--- src/rtl/riscv_pkg.sv ---
// Shared encodings for the multicycle RISC-V control path: FSM states, opcodes,
// ALU control codes, ALU op classes and datapath mux selects.
package riscv_pkg;

  typedef enum logic [3:0] {
    S_FETCH    = 4'd0,
    S_DECODE   = 4'd1,
    S_MEMADR   = 4'd2,
    S_MEMREAD  = 4'd3,
    S_MEMWB    = 4'd4,
    S_MEMWRITE = 4'd5,
    S_EXECR    = 4'd6,
    S_EXECI    = 4'd7,
    S_ALUWB    = 4'd8,
    S_BEQ      = 4'd9,
    S_JAL      = 4'd10
  } state_t;

  localparam logic [6:0] OP_LOAD  = 7'b0000011;
  localparam logic [6:0] OP_STORE = 7'b0100011;
  localparam logic [6:0] OP_RTYPE = 7'b0110011;
  localparam logic [6:0] OP_ITYPE = 7'b0010011;
  localparam logic [6:0] OP_BEQ   = 7'b1100011;
  localparam logic [6:0] OP_JAL   = 7'b1101111;

  localparam logic [3:0] ALU_AND = 4'b0000;
  localparam logic [3:0] ALU_OR  = 4'b0001;
  localparam logic [3:0] ALU_ADD = 4'b0010;
  localparam logic [3:0] ALU_SUB = 4'b0110;

  localparam logic [1:0] ALUOP_ADD   = 2'b00;
  localparam logic [1:0] ALUOP_SUB   = 2'b01;
  localparam logic [1:0] ALUOP_FUNCT = 2'b10;

  localparam logic [1:0] SRCA_PC    = 2'b00;
  localparam logic [1:0] SRCA_OLDPC = 2'b01;
  localparam logic [1:0] SRCA_RS1   = 2'b10;

  localparam logic [1:0] SRCB_RS2  = 2'b00;
  localparam logic [1:0] SRCB_IMM  = 2'b01;
  localparam logic [1:0] SRCB_FOUR = 2'b10;

  localparam logic [1:0] RES_ALUOUT = 2'b00;
  localparam logic [1:0] RES_MEM    = 2'b01;
  localparam logic [1:0] RES_ALU    = 2'b10;

  localparam logic [2:0] F3_ADDSUB = 3'b000;
  localparam logic [2:0] F3_OR     = 3'b110;
  localparam logic [2:0] F3_AND    = 3'b111;

endpackage

--- src/rtl/alu_decoder.sv ---
// Combinational ALU decoder: maps the FSM's op class plus funct fields to an
// aluControl code, flagging funct3 values this core does not implement.
module alu_decoder
  import riscv_pkg::*;
(
  input  logic [1:0] aluOp,
  input  logic [2:0] funct3,
  input  logic       funct7b5,
  input  logic       opb5,
  output logic [3:0] aluControl,
  output logic       illegal
);

  always_comb begin
    aluControl = ALU_ADD;
    illegal    = 1'b0;
    case (aluOp)
      ALUOP_ADD: aluControl = ALU_ADD;
      ALUOP_SUB: aluControl = ALU_SUB;
      ALUOP_FUNCT: begin
        case (funct3)
          // funct7b5 only means subtract for register-register ops
          F3_ADDSUB: aluControl = (opb5 && funct7b5) ? ALU_SUB : ALU_ADD;
          F3_OR:     aluControl = ALU_OR;
          F3_AND:    aluControl = ALU_AND;
          default:   illegal    = 1'b1;
        endcase
      end
      default: illegal = 1'b1;
    endcase
  end

endmodule

--- src/rtl/mc_control.sv ---
// Multicycle RISC-V control FSM: one state per cycle, memory states wait on memReady.
// Outputs are combinational from state/funct/zero/memReady; reset masks all write enables.
module mc_control
  import riscv_pkg::*;
(
  input  logic       clk,
  input  logic       reset,
  input  logic [6:0] opcode,
  input  logic [2:0] funct3,
  input  logic       funct7b5,
  input  logic       zero,
  input  logic       memReady,
  output logic       pcWrite,
  output logic       irWrite,
  output logic       regWrite,
  output logic       memWrite,
  output logic       adrSrc,
  output logic [1:0] aluSrcA,
  output logic [1:0] aluSrcB,
  output logic [1:0] resultSrc,
  output logic [3:0] aluControl,
  output logic       illegal
);

  state_t     state_q, state_d;
  logic [1:0] alu_op;
  logic       alu_en;
  logic       opb5;
  logic [3:0] dec_ctrl;
  logic       dec_illegal;
  logic       pc_we, ir_we, reg_we, mem_we, ill_raw;

  alu_decoder u_alu_decoder (
    .aluOp      (alu_op),
    .funct3     (funct3),
    .funct7b5   (funct7b5),
    .opb5       (opb5),
    .aluControl (dec_ctrl),
    .illegal    (dec_illegal)
  );

  always_ff @(posedge clk) begin
    if (reset) state_q <= S_FETCH;
    else       state_q <= state_d;
  end

  always_comb begin
    state_d   = state_q;
    pc_we     = 1'b0;
    ir_we     = 1'b0;
    reg_we    = 1'b0;
    mem_we    = 1'b0;
    ill_raw   = 1'b0;
    adrSrc    = 1'b0;
    aluSrcA   = SRCA_PC;
    aluSrcB   = SRCB_RS2;
    resultSrc = RES_ALUOUT;
    alu_op    = ALUOP_ADD;
    alu_en    = 1'b0;
    opb5      = 1'b0;
    case (state_q)
      S_FETCH: begin
        aluSrcB   = SRCB_FOUR;
        resultSrc = RES_ALU;
        alu_en    = 1'b1;
        pc_we     = memReady;
        ir_we     = memReady;
        if (memReady) state_d = S_DECODE;
      end
      S_DECODE: begin
        aluSrcA = SRCA_OLDPC;
        aluSrcB = SRCB_IMM;
        alu_en  = 1'b1;
        case (opcode)
          OP_LOAD, OP_STORE: state_d = S_MEMADR;
          OP_RTYPE:          state_d = S_EXECR;
          OP_ITYPE:          state_d = S_EXECI;
          OP_BEQ:            state_d = S_BEQ;
          OP_JAL:            state_d = S_JAL;
          default: begin
            ill_raw = 1'b1;
            state_d = S_FETCH;
          end
        endcase
      end
      S_MEMADR: begin
        aluSrcA = SRCA_RS1;
        aluSrcB = SRCB_IMM;
        alu_en  = 1'b1;
        state_d = opcode[5] ? S_MEMWRITE : S_MEMREAD;
      end
      S_MEMREAD: begin
        adrSrc = 1'b1;
        if (memReady) state_d = S_MEMWB;
      end
      S_MEMWB: begin
        resultSrc = RES_MEM;
        reg_we    = 1'b1;
        state_d   = S_FETCH;
      end
      S_MEMWRITE: begin
        adrSrc = 1'b1;
        mem_we = 1'b1;
        if (memReady) state_d = S_FETCH;
      end
      S_EXECR, S_EXECI: begin
        aluSrcA = SRCA_RS1;
        aluSrcB = (state_q == S_EXECR) ? SRCB_RS2 : SRCB_IMM;
        alu_op  = ALUOP_FUNCT;
        opb5    = (state_q == S_EXECR);
        alu_en  = 1'b1;
        // unsupported funct3 skips the writeback entirely
        ill_raw = dec_illegal;
        state_d = dec_illegal ? S_FETCH : S_ALUWB;
      end
      S_ALUWB: begin
        reg_we  = 1'b1;
        state_d = S_FETCH;
      end
      S_BEQ: begin
        aluSrcA = SRCA_RS1;
        aluSrcB = SRCB_RS2;
        alu_op  = ALUOP_SUB;
        alu_en  = 1'b1;
        if (funct3 == F3_ADDSUB) pc_we = zero;
        else                     ill_raw = 1'b1;
        state_d = S_FETCH;
      end
      S_JAL: begin
        aluSrcA = SRCA_OLDPC;
        aluSrcB = SRCB_FOUR;
        alu_en  = 1'b1;
        pc_we   = 1'b1;
        state_d = S_ALUWB;
      end
      default: state_d = S_FETCH;
    endcase
  end

  // State reads FETCH during reset, but nothing may be committed in that cycle
  assign pcWrite    = pc_we  & ~reset;
  assign irWrite    = ir_we  & ~reset;
  assign regWrite   = reg_we & ~reset;
  assign memWrite   = mem_we & ~reset;
  assign illegal    = ill_raw & ~reset;
  assign aluControl = alu_en ? dec_ctrl : 4'b0000;

endmodule
--- config.mk ---
export PLATFORM = ihp-sg13g2
export DESIGN_NAME = mc_control
export DESIGN_NICKNAME = d
export VERILOG_FILES = /design/src/rtl/riscv_pkg.sv /design/src/rtl/alu_decoder.sv /design/src/rtl/mc_control.sv
export SDC_FILE = /design/constraint.sdc
export NUM_CORES = 1
export LEC_CHECK = 0
export BUFFER_PORTS_ARGS = -buffer_cell sg13g2_buf_2
export CAP_MARGIN = 20
export CORE_AREA = 18 18 81 84
export CTS_CLUSTER_SIZE = 8
export DETAILED_ROUTE_END_ITERATION = 7
export DIE_AREA = 0 0 99 102
export PLACE_DENSITY = 0.56
export RECOVER_POWER = 100
export SYNTH_ARGS = -nofsm -noshare
export SYNTH_HDL_FRONTEND = slang
export SYNTH_SLANG_ARGS = --single-unit
--- constraint.sdc ---
create_clock -name clk -period 1.25 [get_ports clk]
set_input_delay 0.125 -clock clk [delete_from_list [all_inputs] [get_ports clk]]
set_output_delay 0.125 -clock clk [all_outputs]
set_load 0.05 [all_outputs]
==> results by group, run 1 <==
Status
  – Outcome: complete, no violations

Power
  – Leak pwr: 161 nW
  – Power Dens Cells: 712 mW/mm2
  – Tot Pwr: 1.04 mW
  – VDD IR max: 0.00639 V

Clock network
  – Root buffer cell: buf_2
  – Worst skew pair latency: 0.13 ns
  – # Post-CTS Setup Buffers: 0
  – CTS resizes: 0
  – Num CTS Buffers: 3
  – H-tree depth: 1
  – Hold-fix buffers, CTS: 0
  – Clock transition at path regs: 0.03 ns
  – CTS Buffer Depth: 2
  – Total clock sinks: 4
  – CTS tree: done

Synthesis
  – Netlist cell types: 29
  – FF+latch count, synth: 4
  – Avg Cell Area, Syn: 11.3 um2
  – Main synth FF type: dfrbpq_1
  – Synth Instances: 108
  – Sequential area share after synthesis: 16.0%
  – Synth Warn #: 1
  – Mapped Area: 0.00122 mm2

Floorplan
  – Total core area: 0.00401 mm2
  – Area of the die: 0.0101 mm2
  – IO Pins: 31
  – FP Rows: 17
  – TAP cells: 0
  – Die width: 99 um
  – DIE HEIGHT: 102 um
  – Initial Util: 30.5%

Global routing
  – Largest net degree at the start of global routing: 9
  – First-pass GRT wire length: 4790 um
  – Metal2 Track Usage GR: 10.8%
  – Metal3 track demand over resource: 6.58%
  – Total grt overflow: 0
  – GRT Util Overall: 4.23%
  – Initial antenna violation count: 0
  – Number of global-route vias before repair: 799
  – Grt peak-use layer: Metal2
  – Metal4 Use GR: 0%

Placed design
  – I/O Buffers: 29
  – Placed cells: 141
  – Cell Area, Placed: 0.00146 mm2
  – GPL Wtd Cong: 0.555
  – Post-DP HPWL: 2570 um

Cells and area
  – Antenna diodes: 0
  – Fin nets: 161
  – Area growth syn-to-layout: 19.4%
  – Biggest register: state_q
  – Post-Layout Cell Count: 144
  – Proportion of layout cells with a drive suffix above 1: 18.8%
  – Multi-input combinational cell area: 844 um2
  – Post-route cell area: 0.00146 mm2
  – Max reg flops: 4
  – Biggest regs: state_q x4
  – Register area: 196 um2
  – Filler Cell Count: 287

STA
  – Min Hold Slack: 0.248 ns
  – Tcrit/Tclk final: 93.1%
  – Clock Skews: 0.00250 ns
  – Headroom to the max-slew limit: 90.9%
  – Worst Max-Slew Pin Slew: 0.227 ns
  – Fin crit period: 1.16 ns
  – Fmax: 0.859 GHz
  – Final Hold Viols: 0
  – Count of pins over their slew limit: 0
  – Setup_tns: 0 ns
  – Max-fanout violation count: 0
  – # setup viols final: 0
  – RSZ-0062 raised after global routing: false

Critical path
  – Max stage delay on crit path: 0.23 ns
  – Required @ worst endpoint: 1.12 ns
  – Critical path, cell by cell: or2_1, nor3_1, and2_1, buf_2
  – Critical-path maximum fanout: 8
  – CP max stage cell: dfrbpq_1
  – CP Class: flip-flop to output port
  – Family with the most delay on the worst path: simple AND/OR/NAND/NOR gates
  – Crit start category: flip-flop
  – Worst R2R Start: state_q[1]
  – Crit. End Element: output port
  – Worst Path Arrival: 1.04 ns
  – R2R depth: 5
  – Reg-to-reg slack, setup: 0.18 ns
  – WP buf/inv: 1
  – Crit Reg-Reg Endpoint: state_q[1]

Route
  – Vias per std cell: 5.56
  – DRC Markers: 0
  – Vias: 800
  – First drt pass iteration count: 6
  – Drt wl/cell: 20.7 um
  – Aggregate routed wire length: 2980 um
  – Post-route ant nets: 0
  – Initial DRC count: 58

Worst hold path
  – Tightest Hold Check Type: primary input to flip-flop
  – Hold EP: state_q[2]
  – Min-delay src: memReady
  – Hold depth: 3

Run
  – Max Cap Viol: 0
-- area by class of cell --
| type | instances | share of cell area (%) |
|---|---|---|
| multi-input cells | 88 | 57.8 |
| inverters | 5 | 1.86 |
| flip-flops and latches | 4 | 13.4 |
| repair buffers | 39 | 22.6 |
| tie cells | 5 | 2.48 |
| clock buffers | 3 | 1.86 |
-- per-layer routing --
layer   vias up  wire length, um
Metal5        -               13
Metal2      352             1660
Metal1      438                -
Metal4        2               23
Metal3        8             1280
-- cells in the final DEF (no fill, tap or decap) --
cell / count
nand2_1: 9
buf_1: 16
nor2_1: 12
inv_1: 5
nor4_1: 3
xnor2_1: 2
a21o_1: 1
buf_2: 25
o21ai_1: 8
tiehi: 4
nor3_1: 6
a22oi_1: 2
and2_1: 3
tielo: 1
a221oi_1: 4
or2_1: 6
nand3_1: 3
or3_1: 3
and3_1: 1
nand2b_1: 6
nand2b_2: 1
a21oi_1: 9
dfrbpq_1: 4
buf_4: 1
nor2b_1: 4
nand3b_1: 5
-- Yosys cell counts, types with 2 or more instances --
library cell | number | area, um2
or2_1 | 6 | 54.4
nor3_1 | 6 | 54.4
nand3b_1 | 5 | 63.5
buf_1 | 4 | 29.0
o21ai_1 | 8 | 72.6
buf_2 | 2 | 18.1
nand3_1 | 3 | 27.2
xnor2_1 | 2 | 29.0
nor2_1 | 12 | 87.1
or3_1 | 3 | 38.1
and2_1 | 3 | 27.2
dfrbpq_1 | 4 | 196
a221oi_1 | 4 | 58.1
nor2b_1 | 4 | 36.3
nand2b_1 | 6 | 54.4
a22oi_1 | 2 | 21.7
a21oi_1 | 9 | 81.6
inv_1 | 5 | 27.2
nor4_1 | 2 | 21.8
nand2_1 | 9 | 65.3
-- worst max path at each step --
| stage | endpoint | startpoint | depth (start not counted) | slack [ns] |
|---|---|---|---|---|
| 3_5_place_dp | aluControl[1] | state_q[1] | 6 | 0.20 |
| 2_1_floorplan | pcWrite | state_q[0] | 5 | 0.03 |
| 6_report | irWrite | state_q[3] | 4 | 0.09 |
| 5_1_grt | pcWrite | state_q[3] | 5 | 0.001 |
| 4_1_cts | aluControl[1] | state_q[1] | 6 | 0.05 |
| 3_3_place_gp | state_q[1] | state_q[1] | 5 | 0.21 |
-- power breakdown --
| part | total (mW) | internal [mW] | switching [mW] |
|---|---|---|---|
| Clock | 0.0783 | 0.0468 | 0.0314 |
| Combinational | 0.717 | 0.244 | 0.473 |
| Sequential | 0.245 | 0.213 | 0.0323 |
-- logic make-up after synthesis --
kind of cell,after synthesis,share of synthesized area (%)
flip-flops,4,16.0
XOR/XNOR,2,2.37
AND/OR/NAND/NOR,62,47.3
AO/OA/AOI/OAI,24,20.2
buffers and inverters,14,12.9
other,2,1.19
-- stage by stage --
step / util [%] / setup slack, ns
global placement: 36.3 / 0.209
finish: 36.4 / 0.0860
floorplan: - / 0.0319
detailed placement: 36.3 / 0.200
CTS: 37.0 / 0.0540
global route: 36.4 / 0.00142
-- tightest hold or removal path: stages --
cell and delay, ns:
buf_2 0.08, nor2_1 0.06, a221oi_1 0.08
Note: power is estimated with default switching activity, not from simulation.
==> run 2, diff against run 1 <==
--- a/config.mk
+++ b/config.mk
@@ -5,14 +5,17 @@
 export SDC_FILE = /design/constraint.sdc
 export NUM_CORES = 1
 export LEC_CHECK = 0
+export ABC_AREA = 1
+export ABC_CLOCK_PERIOD_IN_PS = 1250
 export BUFFER_PORTS_ARGS = -buffer_cell sg13g2_buf_2
 export CAP_MARGIN = 20
 export CORE_AREA = 18 18 81 84
 export CTS_CLUSTER_SIZE = 8
 export DETAILED_ROUTE_END_ITERATION = 7
 export DIE_AREA = 0 0 99 102
-export PLACE_DENSITY = 0.56
+export PLACE_DENSITY = 0.5
 export RECOVER_POWER = 100
+export SLEW_MARGIN = 20
 export SYNTH_ARGS = -nofsm -noshare
 export SYNTH_HDL_FRONTEND = slang
 export SYNTH_SLANG_ARGS = --single-unit
==> results by group, run 2 <==
Route
  – Drt wl/cell: 18.5 um (was 20.7 um)
  – Aggregate routed wire length: 2650 um (was 2980 um)
  – DRC Markers: 0 (unchanged)
  – Vias: 732 (was 800)
  – Post-route ant nets: 0 (unchanged)
  – Vias per std cell: 5.12 (was 5.56)
  – First drt pass iteration count: 4 (was 6)
  – Initial DRC count: 41 (was 58)

Global routing
  – GRT Util Overall: 3.85% (was 4.23%)
  – Number of global-route vias before repair: 745 (was 799)
  – Total grt overflow: 0 (unchanged)
  – First-pass GRT wire length: 4280 um (was 4790 um)
  – Largest net degree at the start of global routing: 8 (was 9)
  – Initial antenna violation count: 0 (unchanged)

Clock network
  – Num CTS Buffers: 3 (unchanged)
  – Total clock sinks: 4 (unchanged)
  – Root buffer cell: buf_2 (unchanged)
  – Worst skew pair latency: 0.14 ns (was 0.13 ns)
  – CTS Buffer Depth: 2 (unchanged)
  – CTS tree: done (unchanged)
  – Hold-fix buffers, CTS: 0 (unchanged)
  – H-tree depth: 1 (unchanged)
  – Clock transition at path regs: 0.03 ns (about the same)

Power
  – Combinational share of power: 43.0% (was 68.9%)
  – Leak pwr: 165 nW (was 161 nW)
  – VDD IR max: 0.00218 V (was 0.00639 V)
  – Tot Pwr: 0.471 mW (was 1.04 mW)
  – Sw power: 0.181 mW (was 0.537 mW)
  – Cell-internal power: 0.290 mW (was 0.504 mW)
  – Clock power frac: 16.9% (was 7.5%)
  – Sw Share: 38.4% (was 51.6%)
  – Reg power frac: 40.1% (was 23.6%)
  – Power Dens Cells: 348 mW/mm2 (was 712 mW/mm2)

Synthesis
  – Mapped Area: 0.00101 mm2 (was 0.00122 mm2)
  – Avg Cell Area, Syn: 9.55 um2 (was 11.3 um2)
  – Main synth FF type: dfrbpq_1 (unchanged)
  – Sequential area share after synthesis: 19.4% (was 16.0%)
  – Mux share of post-synthesis cell area: 0% (unchanged)
  – Leading area contributor after synthesis: nand2_1 (was dfrbpq_1)
  – Synth Warn #: 1 (unchanged)
  – Count leader, synth: nand2_1 (was nor2_1)
  – Largest family of logic cells by synthesized area: simple AND/OR/NAND/NOR gates (unchanged)
  – Synth Instances: 106 (was 108)
  – Compound-gate portion of the synthesized area: 6.27% (was 20.2%)
  – Top cells by area, synth: nand2_1, dfrbpq_1, nor2_1 (was dfrbpq_1, nor2_1, a21oi_1)
  – Simple-gate share of the synthesized area: 62.9% (was 47.3%)
  – Synth top area share: 20.1% (was 16.0%)
  – Synth cell count leaders: nand2_1, nor2_1, inv_1 (was nor2_1, a21oi_1, nand2_1)
  – XOR/XNOR Fraction of Synth Area: 0% (was 2.37%)
  – Netlist cell types: 19 (was 29)
  – FF+latch count, synth: 4 (unchanged)

Cells and area
  – Proportion of layout cells with a drive suffix above 1: 28.7% (was 18.8%)
  – Area growth syn-to-layout: 33.5% (was 19.4%)
  – Fin nets: 160 (was 161)
  – Filler Cell Count: 304 (was 287)
  – Register area: 196 um2 (unchanged)
  – Biggest register: state_q (unchanged)
  – Multi-input combinational cell area: 722 um2 (was 844 um2)
  – Most frequent cells in the layout: nand2_1, buf_2, nor2_1 (was buf_2, buf_1, nor2_1)
  – Max reg flops: 4 (unchanged)
  – Biggest regs: state_q x4 (unchanged)
  – Antenna diodes: 0 (unchanged)
  – Final core occ: 33.7% (was 36.4%)

Placed design
  – I/O Buffers: 29 (unchanged)
  – Post-DP HPWL: 2300 um (was 2570 um)
  – GPL Wtd Cong: 0.470 (was 0.555)
  – Pre-CTS setup slack: 0.225 ns (was 0.200 ns)

Critical path
  – CP Class: flip-flop to output port (unchanged)
  – Reg-to-reg slack, setup: 0.23 ns (was 0.18 ns)
  – Crit start category: flip-flop (unchanged)
  – Critical-path maximum fanout: 5 (was 8)
  – R2R depth: 10 (was 5)
  – Required @ worst endpoint: 1.12 ns (about the same)
  – Crit. End Element: output port (unchanged)
  – Crit Reg-Reg Endpoint: state_q[0] (was state_q[1])
  – Worst R2R Start: state_q[0] (was state_q[1])
  – Worst Path Arrival: 1.01 ns (was 1.04 ns)

Floorplan
  – Total core area: 0.00401 mm2 (unchanged)
  – Initial Util: 25.2% (was 30.5%)
  – DIE HEIGHT: 102 um (unchanged)
  – FP Rows: 17 (unchanged)
  – Die width: 99 um (unchanged)
  – Area of the die: 0.0101 mm2 (unchanged)
  – TAP cells: 0 (unchanged)
  – IO Pins: 31 (unchanged)

STA
  – Fmax: 0.879 GHz (was 0.859 GHz)
  – Clock Skews: 0.000563 ns (was 0.00250 ns)
  – Worst Max-Slew Pin Slew: 0.222 ns (was 0.227 ns)
  – Final Hold Viols: 0 (unchanged)
  – # setup viols final: 0 (unchanged)
  – Max-fanout violation count: 0 (unchanged)
  – Setup_tns: 0 ns (unchanged)
  – RSZ-0062 raised after global routing: false (unchanged)
  – Headroom to the max-slew limit: 91.2% (was 90.9%)
  – Tcrit/Tclk final: 91.0% (was 93.1%)
  – Fin crit period: 1.14 ns (was 1.16 ns)
  – Count of pins over their slew limit: 0 (unchanged)
  – Final Worst Setup Slack: 0.113 ns (was 0.0860 ns)

Status
  – Outcome: complete, no violations (unchanged)

Worst hold path
  – Hold EP: state_q[3] (was state_q[2])
  – Tightest Hold Check Type: primary input to flip-flop (unchanged)
  – Hold depth: 2 (was 3)
  – Min-delay src: reset (was memReady)

Run
  – Max Cap Viol: 0 (unchanged)
==> run 2: cell count changes in the layout (fill, tap and decap cells not counted), sizes merged, moves of 6 or more <==
cell and change:
inv +10, buf -7, nor2 +10, nand2 +21, or2 -6, o21ai -8
==> run 2: power by group through the flow <==
stage / logic, mW / registers [mW] / clock network [mW]
2_1_floorplan: 0.142 / 0.189 / 0
3_3_place_gp: 0.205 / 0.190 / 0
3_5_place_dp: 0.205 / 0.190 / 0
4_1_cts: 0.205 / 0.188 / 0.0823
5_1_grt: 0.222 / 0.190 / 0.0877
6_report: 0.202 / 0.189 / 0.0796
==> run 2: kinds of logic after synthesis <==
kind of cell,Yosys count
simple gates,77
buf+inv,16
compound gates,7
other cells,2
flops,4
==> run 2: critical path, cell delays in order, from the launching register on <==
cell and delay, ns:
dfrbpq_1 0.22, nor2_2 0.13, nand2_1 0.17, nor3_2 0.11, nand2b_1 0.10, buf_2 0.14
==> run 2: per-stage QoR <==
| step | instance area [um2] | hold slack (ns) | std cells |
|---|---|---|---|
| 6_report | 1350 | 0.180 | 143 |
| 5_1_grt | 1350 | 0.193 | 143 |
| 4_1_cts | 1340 | 0.183 | 141 |
| 3_5_place_dp | 1310 | 0.332 | 138 |
| 3_3_place_gp | 1310 | 0.341 | 138 |
| 2_1_floorplan | 1050 | 0.178 | 109 |
==> run 2: final cells by class <==
class,count,area share (%)
multi-input combinational,84,53.4
timing repair buffer,32,20.4
sequential,4,14.5
inverter,15,6.98
tie,5,2.68
clock buffer,3,2.01
==> run 2: worst max-delay path by stage <==
stage | start | end | depth (start not counted)
final | state_q[2] | pcWrite | 5
after detailed placement | state_q[1] | illegal | 7
after floorplan | state_q[3] | aluControl[1] | 6
after global placement | state_q[1] | illegal | 7
after global routing | state_q[2] | pcWrite | 5
after CTS | state_q[1] | illegal | 7
==> run 2: repair_timing <==
item,CTS,global route
resized for setup,0,3
setup buffers,0,2
setup endpoints to repair,0,3
==> run 2: per-layer routing <==
layer | GRT usage [%] | up-vias | wire [um]
Metal3 | 6.43 | 4 | 1300
Metal4 | 0 | 0 | 25
Metal2 | 9.21 | 322 | 1320
Metal1 | - | 406 | -
Metal5 | 0 | - | 0
==> run 3, diff against run 2 <==
==> constraint.sdc (replaced) <==
create_clock -name clk -period 1.25 [get_ports clk]
set_input_delay 0.3125 -clock clk [delete_from_list [all_inputs] [get_ports clk]]
set_output_delay 0.3125 -clock clk [all_outputs]
set_load 0.05 [all_outputs]
==> results by group, run 3 (synthesized netlist as in run 2, its figures left out) <==
Cells and area
  – Commonest non-fill, non-tap cell in the layout: buf_2
  – Proportion of layout cells with a drive suffix above 1: 38.2% (was 28.7%)
  – Final core occ: 42.3% (was 33.7%)
  – Register area: 203 um2 (was 196 um2)
  – Biggest regs: state_q x4 (unchanged)
  – Most frequent cells in the layout: buf_2, buf_1, nand2_1 (was nand2_1, buf_2, nor2_1)
  – Biggest register: state_q (unchanged)
  – Area growth syn-to-layout: 67.4% (was 33.5%)
  – Multi-input combinational cell area: 778 um2 (was 722 um2)
  – Fin nets: 182 (was 160)
  – Post-Layout Cell Count: 165 (was 143)
  – Max reg flops: 4 (unchanged)
  – Filler Cell Count: 282 (was 304)
  – Antenna diodes: 0 (unchanged)

Floorplan
  – IO Pins: 31 (unchanged)
  – Total core area: 0.00401 mm2 (unchanged)
  – FP Rows: 17 (unchanged)
  – TAP cells: 0 (unchanged)
  – DIE HEIGHT: 102 um (unchanged)
  – Die width: 99 um (unchanged)
  – Area of the die: 0.0101 mm2 (unchanged)
  – Initial Util: 25.2% (unchanged)

Route
  – Aggregate routed wire length: 3000 um (was 2650 um)
  – Vias per std cell: 4.88 (was 5.12)
  – DRC Markers: 0 (unchanged)
  – Post-route ant nets: 0 (unchanged)
  – Drt wl/cell: 18.2 um (was 18.5 um)
  – Vias: 805 (was 732)
  – First drt pass iteration count: 4 (unchanged)
  – Initial DRC count: 69 (was 41)

STA
  – Setup_tns: -0.0357 ns (was 0 ns)
  – Max-fanout violation count: 0 (unchanged)
  – Headroom to the max-slew limit: 91.3% (was 91.2%)
  – Final Hold Viols: 0 (unchanged)
  – Count of pins over their slew limit: 0 (unchanged)
  – Min Hold Slack: 0.366 ns (was 0.180 ns)
  – # setup viols final: 2 (was 0)
  – Final Worst Setup Slack: -0.0186 ns (was 0.113 ns)
  – RSZ-0062 raised after global routing: true (was false)
  – Fmax: 0.788 GHz (was 0.879 GHz)
  – Tcrit/Tclk final: 101% (was 91.0%)
  – Clock Skews: 0.000550 ns (was 0.000563 ns)
  – Fin crit period: 1.27 ns (was 1.14 ns)
  – Worst Max-Slew Pin Slew: 0.219 ns (was 0.222 ns)

Critical path
  – CP Launch Point: funct3[2] (was state_q[2])
  – Crit. End Element: output port (unchanged)
  – R2R depth: 11 (was 10)
  – CP Class: primary input to output port (was flip-flop to output port)
  – Critical-path maximum fanout: 4 (was 5)
  – Crit Reg-Reg Endpoint: state_q[3] (was state_q[0])
  – CP max stage cell: nand4_1 (was dfrbpq_1)
  – Worst Path Arrival: 0.96 ns (was 1.01 ns)
  – Worst R2R Start: state_q[3] (was state_q[0])
  – Required @ worst endpoint: 0.94 ns (was 1.12 ns)
  – Max stage delay on crit path: 0.12 ns (was 0.22 ns)
  – Critical path, cell by cell: buf_2, nor3_2, buf_2, nand4_1, nand2_1, nand2_1, nand2b_1, buf_8 (was nor2_2, nand2_1, nor3_2, nand2b_1, buf_2)
  – Crit start category: primary input (was flip-flop)
  – Reg-to-reg slack, setup: 0.03 ns (was 0.23 ns)

Clock network
  – CTS Buffer Depth: 2 (unchanged)
  – H-tree depth: 1 (unchanged)
  – Clock transition at path regs: 0.03 ns (about the same)
  – CTS tree: done (unchanged)
  – Total clock sinks: 4 (unchanged)
  – Hold-fix buffers, CTS: 0 (unchanged)
  – Num CTS Buffers: 3 (unchanged)
  – Root buffer cell: buf_2 (unchanged)
  – Worst skew pair latency: 0.13 ns (was 0.14 ns)

Worst hold path
  – Min-delay src: state_q[1] (was reset)
  – Tightest Hold Check Type: flip-flop to flip-flop (was primary input to flip-flop)
  – Hold EP: state_q[1] (was state_q[3])
  – Hold depth: 2 (unchanged)

Status
  – Outcome: complete, but fails checks (was complete, no violations)
  – Violated checks: negative setup slack

Global routing
  – GRT Util Overall: 4.06% (was 3.85%)
  – Largest net degree at the start of global routing: 8 (unchanged)
  – First-pass GRT wire length: 4540 um (was 4280 um)
  – Initial antenna violation count: 0 (unchanged)
  – Number of global-route vias before repair: 783 (was 745)
  – Total grt overflow: 0 (unchanged)

Run
  – Max Cap Viol: 0 (unchanged)

Power
  – Tot Pwr: 0.527 mW (was 0.471 mW)
  – Leak pwr: 151 nW (was 165 nW)
  – Power Dens Cells: 311 mW/mm2 (was 348 mW/mm2)
  – VDD IR max: 0.00205 V (was 0.00218 V)

Placed design
  – Post-DP HPWL: 2360 um (was 2300 um)
  – I/O Buffers: 29 (unchanged)
  – Placed cells: 145 (was 138)
  – GPL Wtd Cong: 0.512 (was 0.470)
[run 3: final cells by class]
cell class | instances | share of cell area, %
Inverter | 15 | 5.78
Multi-Input combinational cell | 84 | 45.9
Sequential cell | 4 | 12.0
Clock buffer | 3 | 1.61
Timing Repair Buffer | 54 | 32.5
Tie cell | 5 | 2.14
[run 3: worst max-delay path, delay by kind of cell]
kind                   cells  cell delay [ns]
buffers and inverters      3             0.25
and+or+nand+nor            5             0.38
[run 3: layer usage]
layer   global-route usage, %  wire (um)  vias to the layer above
Metal5                      0          0                        -
Metal4                      0         45                        0
Metal3                   5.95       1270                        6
Metal2                   10.8       1690                      353
Metal1                      -          -                      446
[run 3: power breakdown]
group          internal [mW]  switching (mW)
clock                 0.0467          0.0285
sequential             0.184         0.00686
combinational          0.104           0.156
[run 3: worst max-delay path by stage]
stage,cells past startpoint,endpoint
6_report,8,pcWrite
5_1_grt,7,aluControl[1]
4_1_cts,7,illegal
3_5_place_dp,8,pcWrite
3_3_place_gp,8,pcWrite
2_1_floorplan,5,aluControl[1]
[run 3: per-stage QoR]
stage,area [um2],setup slack (ns)
finish,1690,-0.0186
global route,1690,-0.107
CTS,1480,-0.00102
detailed placement,1390,-0.0237
global placement,1390,-0.0211
floorplan,1070,-0.0873
[run 3: timing repair]
item | CTS | global route
setup buffers | 4 | 13
pin swaps | 3 | 8
resized for setup | 6 | 23
endpoints found under the hold margin | 0 | 0
setup endpoints to repair | 4 | 10
